--- src/rtl/score_keeper.sv ---
// Game-state tracker for the two-player memory game: scores, pairs found, turn owner and per-turn countdown.
// Latency: one cycle from start/pick_valid to every registered output; timeout is a single-cycle pulse.
// Backpressure: none; every pick_valid pulse is consumed, including back-to-back ones.
module score_keeper #(
    parameter int PAIRS     = 8,
    parameter int TURN_SECS = 15,
    parameter int CLK_HZ    = 25_000_000
) (
    input  logic       clk,
    input  logic       rst_n,
    input  logic       start,
    input  logic       pick_valid,
    input  logic       pick_match,
    output logic [3:0] player1,
    output logic [3:0] player2,
    output logic [3:0] parejas,
    output logic       turn,
    output logic [3:0] time_left,
    output logic       timeout,
    output logic       game_over
);

    localparam int              PW        = (CLK_HZ > 1) ? $clog2(CLK_HZ) : 1;
    localparam logic [PW-1:0]   PS_MAX    = PW'(CLK_HZ - 1);
    localparam logic [3:0]      SECS      = 4'(TURN_SECS);
    localparam logic [3:0]      LAST_PAIR = 4'(PAIRS - 1);

    typedef enum logic [1:0] {
        IDLE = 2'd0,
        PLAY = 2'd1,
        DONE = 2'd2
    } state_t;

    state_t        state;
    logic [PW-1:0] prescaler;

    // Single FSM: start overrides everything, a pick overrides the timer, the timer runs otherwise.
    always_ff @(posedge clk or negedge rst_n) begin
        if (!rst_n) begin
            state     <= IDLE;
            player1   <= 4'd0;
            player2   <= 4'd0;
            parejas   <= 4'd0;
            turn      <= 1'b0;
            time_left <= 4'd0;
            prescaler <= '0;
            timeout   <= 1'b0;
            game_over <= 1'b0;
        end else begin
            timeout <= 1'b0;
            if (start) begin
                state     <= PLAY;
                player1   <= 4'd0;
                player2   <= 4'd0;
                parejas   <= 4'd0;
                turn      <= 1'b0;
                time_left <= SECS;
                prescaler <= '0;
                game_over <= 1'b0;
            end else begin
                case (state)
                    PLAY: begin
                        if (pick_valid) begin
                            // Any completed comparison restarts the turn clock.
                            time_left <= SECS;
                            prescaler <= '0;
                            if (pick_match) begin
                                if (turn) player2 <= player2 + 4'd1;
                                else      player1 <= player1 + 4'd1;
                                parejas <= parejas + 4'd1;
                                if (parejas == LAST_PAIR) begin
                                    state     <= DONE;
                                    game_over <= 1'b1;
                                end
                            end else begin
                                turn <= ~turn;
                            end
                        end else if (prescaler == PS_MAX) begin
                            prescaler <= '0;
                            if (time_left == 4'd1) begin
                                // Expiry hands the move over without ever showing zero.
                                turn      <= ~turn;
                                time_left <= SECS;
                                timeout   <= 1'b1;
                            end else begin
                                time_left <= time_left - 4'd1;
                            end
                        end else begin
                            prescaler <= prescaler + 1'b1;
                        end
                    end
                    DONE:    state <= DONE;
                    default: state <= IDLE;
                endcase
            end
        end
    end

endmodule
--- config.mk ---
export PLATFORM = ihp-sg13g2
export DESIGN_NAME = score_keeper
export DESIGN_NICKNAME = d
export VERILOG_FILES = /design/src/rtl/score_keeper.sv
export SDC_FILE = /design/constraint.sdc
export NUM_CORES = 1
export LEC_CHECK = 0
export BUFFER_PORTS_ARGS = -buffer_cell sg13g2_buf_2
export CORE_MARGIN = 25
export CORE_UTILIZATION = 55
export CTS_BUF_LIST = sg13g2_buf_16
export CTS_CLUSTER_DIAMETER = 40
export DETAILED_ROUTE_END_ITERATION = 6
export HOLD_SLACK_MARGIN = 0.06
export MAX_ROUTING_LAYER = Metal4
export PLACE_DENSITY = 0.76
export SLEW_MARGIN = 20
export SYNTH_ARGS = -nofsm -noshare
export SYNTH_HDL_FRONTEND = slang
export SYNTH_SLANG_ARGS = --single-unit
--- constraint.sdc ---
create_clock -name clk -period 2.5 [get_ports clk]
set_input_delay 0.125 -clock clk [delete_from_list [all_inputs] [get_ports clk]]
set_output_delay 0.125 -clock clk [all_outputs]
set_load 0.02 [all_outputs]
[After elaboration in Yosys (flattened, before gate mapping)]
Index checks and enable logic that the tools add are counted.
Storage, ports and cells
  flip-flop bits (word level): 46
  output and inout port bits: 19
  logic and storage cells: 83
Operators by class
  add/subtract/negate cells: 5
  eq/ne operators: 10
  multiplexer cells: 44
  bitwise logic cells: 1
  reduce and logical (&&, ||, !) cells: 14
Operators with widths (number)
  $mux W25: 4
  $mux W4: 19
  $add A25 B1 Y25 const B: 1
  $eq A25 B25 Y1 const B: 1
  $mux W1: 16
  $reduce_and A4 Y1: 4
  $add A4 B1 Y4 const B: 3
  $ne A3 B3 Y1 const B: 4
  $reduce_bool A2 Y1: 5
  $mux W2: 4
  $reduce_and A3 Y1: 2
  $reduce_bool A3 Y1: 2
  $eq A4 B1 Y1 const B: 1
  $eq A4 B3 Y1 const B: 1
  $pmux W2 S2: 1
  $sub A4 B1 Y4 const B: 1
  $eq A2 B1 Y1 const B: 1
  $eq A2 B2 Y1 const B: 1
  $ne A2 B2 Y1 const B: 1
  $reduce_and A2 Y1: 1
  $not A1 Y1: 1

[Longest topological paths before layout]
  word-level depth: 6
  mapped depth: 9

[Worst setup path after synthesis]
No wires, ideal clock.
  path type: register -> register
  start: reg prescaler[12]
  end: reg time_left[2]
  library setup time: 138 ps
  arrival time: 1091 ps
  path slack: 1271 ps
  stages on the path, launching flop included: 7
  buffers on the path: 1
  period minus slack after synthesis: 1229 ps
  cells stage by stage: dfrbpq_1 nand4_1 or4_1 or3_1 buf_4 a21o_1 a221oi_1
On the way
  longest elaborated chain between the ends: 3
Ends and longest elaborated chain
  start: declaration: RTL line 35  | logic [PW-1:0] prescaler;
  start signal: assignment: RTL line 89  | prescaler <= prescaler + 1'b1;
  $eq A25 B25 Y1: RTL line 78  | end else if (prescaler == PS_MAX) begin
  $reduce_bool A3 Y1 (no source line)
  $reduce_and A2 Y1 (no source line)
  end signal: assignment: RTL line 86  | time_left <= time_left - 4'd1;
  end: declaration: RTL line 18  | output logic [3:0] time_left,
No other way between the ends.
A chain may end at the register's enable or synchronous reset.

[Worst setup path after layout]
  start: reg prescaler[11]
  end: reg time_left[3]
The elaborated chain is that of the path after synthesis.

==> results.json <==
{
  "rows": 24,
  "path_max_fanout": 8,
  "cp_slowest_stage_delay_ns": 0.27,
  "globalplace.congestion": 0.545,
  "grt_usage": 0.0864,
  "p_sw_mw": 0.282,
  "viasPerCell": 6.61,
  "die_w_um": 144,
  "yosysTopAreaCell": "dfrbpq_1",
  "netlist_area_sq_um": 4830,
  "syn_to_final_growth_pct": 13.8,
  "synth_xor_area_frac": 0.0361,
  "wl_um": 9010,
  "power_frac_clock": 0.411,
  "antenna_found_initial": 0,
  "initial_core_util": 0.572,
  "maxCapViolCount": 0,
  "fin_setup_tns_ns": 0,
  "cts_tree": "done",
  "synth_comb_area_leader": "simple AND/OR/NAND/NOR gates",
  "powerDensity_nw_per_um2": 334,
  "crit_path_top_delay_cell": "nand4_1",
  "ctsResizeCount": 0,
  "timing.fmax_mhz": 622,
  "cts-root-to-sink-buffers": 2,
  "synthMuxAreaShare": 0.0188,
  "cts_setup_buffers": 0,
  "port_buffers": 23,
  "synth_top_area_frac": 0.466,
  "root_buffer": "buf_16",
  "multi_input_area_sq_um": 2350,
  "power.share.switching": 0.154,
  "postRouteAntennaNets": 0,
  "drive_above_1_share": 0.0944,
  "finalNetCount": 365,
  "worst_slew_pin_slew_ns": 0.340,
  "rsz0062_at_grt": "no",
  "core-area_sq_um": 8450,
  "seqPwrFrac": 0.552,
  "synth_simple_gate_area_share": 0.330,
  "dieArea_sq_um": 20700,
  "grt_max_degree": 9,
  "vias": 2378,
  "period_needed_ns": 1.61,
  "synthCells": 315,
  "insertion_delay_ns": 0.16,
  "grt_pass1_wl_um": 14300,
  "drt_pass1_iterations": 4,
  "yosysSeqAreaShare": 0.466,
  "crit_family": "simple AND/OR/NAND/NOR gates",
  "ys_top_cells_by_area": "dfrbpq_1, nand3_1, nor2_1",
  "vdd_drop_max_mv": 2.55,
  "htreeDepth": 3,
  "slew_headroom": 0.865,
  "holdCritPathClass": "primary input to register",
  "holdBufCountCts": 0,
  "leakagePower_nw": 215,
  "fillers": 420,
  "finalMaxSlewViolations": 0,
  "crit_buf_inv": 1,
  "fin_skew_ns": 0.00200,
  "crit_top_cell": "or4_1",
  "finalCritPeriodShare": 0.643,
  "fanout_violations": 0,
  "insertedDiodeCount": 0,
  "synth-compound-area-share": 0.102,
  "crit_required_ns": 2.55,
  "setup_viol": 0,
  "die_h_um": 144,
  "grt_pass1_vias": 2349,
  "place_area_sq_um": 5080,
  "criticalPathCategory": "register to register",
  "clk_pin_slew_ns": 0.02,
  "ys_warn_count": 1,
  "cts_buffers": 9,
  "end_kind": "register",
  "cts.sinks": 46,
  "dr.first_iter.drc_count": 168,
  "final-hold-violation-count": 0,
  "fin_area_sq_um": 5500,
  "drc": 0,
  "cp.arrival_ns": 1.66,
  "netlist-cell-type-count": 31,
  "routedWlPerCell_um": 25.0,
  "intPower_mw": 1.55,
  "p_comb_frac": 0.037,
  "ys_ff_latch": 46,
  "syn_area_per_cell_sq_um": 15.3,
  "dp_hpwl_um": 6580,
  "worstPathCellList": "nand4_1 > or4_1 > or3_1 > buf_1 > or4_1 > a21o_1",
  "globalRouteOverflowTotal": 0,
  "io_pins": 24,
  "synthesis.nets": 320,
  "cp-start-kind": "register",
  "status": "completed",
  "seq_area_sq_um": 2250,
  "nWellTaps": 0
}
[cell usage in the layout (no fill, tap or decap), types with 2 or more instances in the layout]
cell	netlist	routed
a21o_1	7	7
a21oi_1	9	9
a22oi_1	14	14
and2_1	7	7
and4_1	2	2
buf_1	8	25
buf_16	0	9
buf_2	2	23
dfrbpq_1	46	46
inv_1	15	17
mux2_1	5	5
nand2_1	29	29
nand2b_1	7	7
nand3_1	34	34
nand3b_1	6	6
nand4_1	17	17
nor2_1	39	39
nor2b_1	3	3
nor3_1	10	10
nor4_1	6	6
o21ai_1	17	17
or2_1	4	4
or3_1	2	2
or4_1	6	6
xnor2_1	3	3
xor2_1	9	9
[power groups by stage]
stage                     logic (mW)  registers, mW  clock network (mW)
final                         0.0683           1.01               0.753
after global placement        0.0666           1.02                   0
after floorplan               0.0357           1.02                   0
after global routing          0.0766           1.01               0.786
after CTS                     0.0686           1.01               0.760
after detailed placement      0.0674           1.02                   0
[worst register-to-register path, stage delays in order, from the launching register on]
cell and delay, ns:
dfrbpq_1 0.22, nand4_1 0.27, or4_1 0.27, or3_1 0.22, buf_1 0.17, or4_1 0.23, a21o_1 0.11
[final cells by class]
type / instances / share of cell area
multi-input cells: 240 / 0.428
flip-flops and latches: 46 / 0.410
clock buffers: 9 / 0.0743
repair buffers: 48 / 0.0710
inverters: 15 / 0.0149
clock inverters: 2 / 0.00198
[routing by layer]
metal	GRT usage	up-vias	share of wire	wire (um)
Metal5	-	-	0	0
Metal4	0	0	0.021	191
Metal3	0.0903	52	0.41	3740
Metal2	0.168	1077	0.56	5090
Metal1	-	1249	-	-
[state kept, by name (all words and copies together), names as in the netlist]
name	cells
game_over	1
parejas	4
player1	4
player2	4
prescaler	25
state	2
time_left	4
timeout	1
turn	1
[cell families after synthesis]
group	Yosys count
simple gates	175
flops	46
compound gates	48
mux	5
xor+xnor	12
buf+inv	29
[path summary, 6_finish.rpt]
| check | startpoint | endpoint | slack, ns | cells after the start |
|---|---|---|---|---|
| setup / recovery | prescaler[11] | time_left[3] | 0.89 | 6 |
| hold / removal | start | turn | 0.17 | 2 |
| setup reg to reg | prescaler[11] | time_left[3] | 0.89 | 6 |
| hold reg to reg | state[1] | state[1] | 0.31 | 2 |
| max in group asynchronous | rst_n | timeout | 1.59 | 4 |
| min in group asynchronous | rst_n | parejas[1] | 0.18 | 1 |
[cells in the mapped netlist (all sizes together)]
master	instances
and2	7
o21ai	17
xor2	9
nand2	29
or3	2
mux2	5
nand3	34
a21o	7
xnor2	3
or4	6
nand3b	6
nand2b	7
nand4	17
or2	4
nor2	40
nor2b	3
a22oi	14
and4	2
and3	1
inv	15
nor3	10
a221oi	1
buf	14
a21oi	9
nor4	7
dfrbpq	46
[stage by stage]
stage	worst slack, ns	total power [mW]	util	hold WS [ns]	instances
2_1_floorplan	1.27	1.06	-	0.222	315
5_1_grt	0.795	1.88	0.651	0.170	360
3_3_place_gp	0.969	1.09	0.601	0.280	349
3_5_place_dp	0.916	1.09	0.601	0.286	349
4_1_cts	0.911	1.84	0.651	0.154	360
6_report	0.891	1.83	0.651	0.169	360
(Power assumes the default switching activity.)
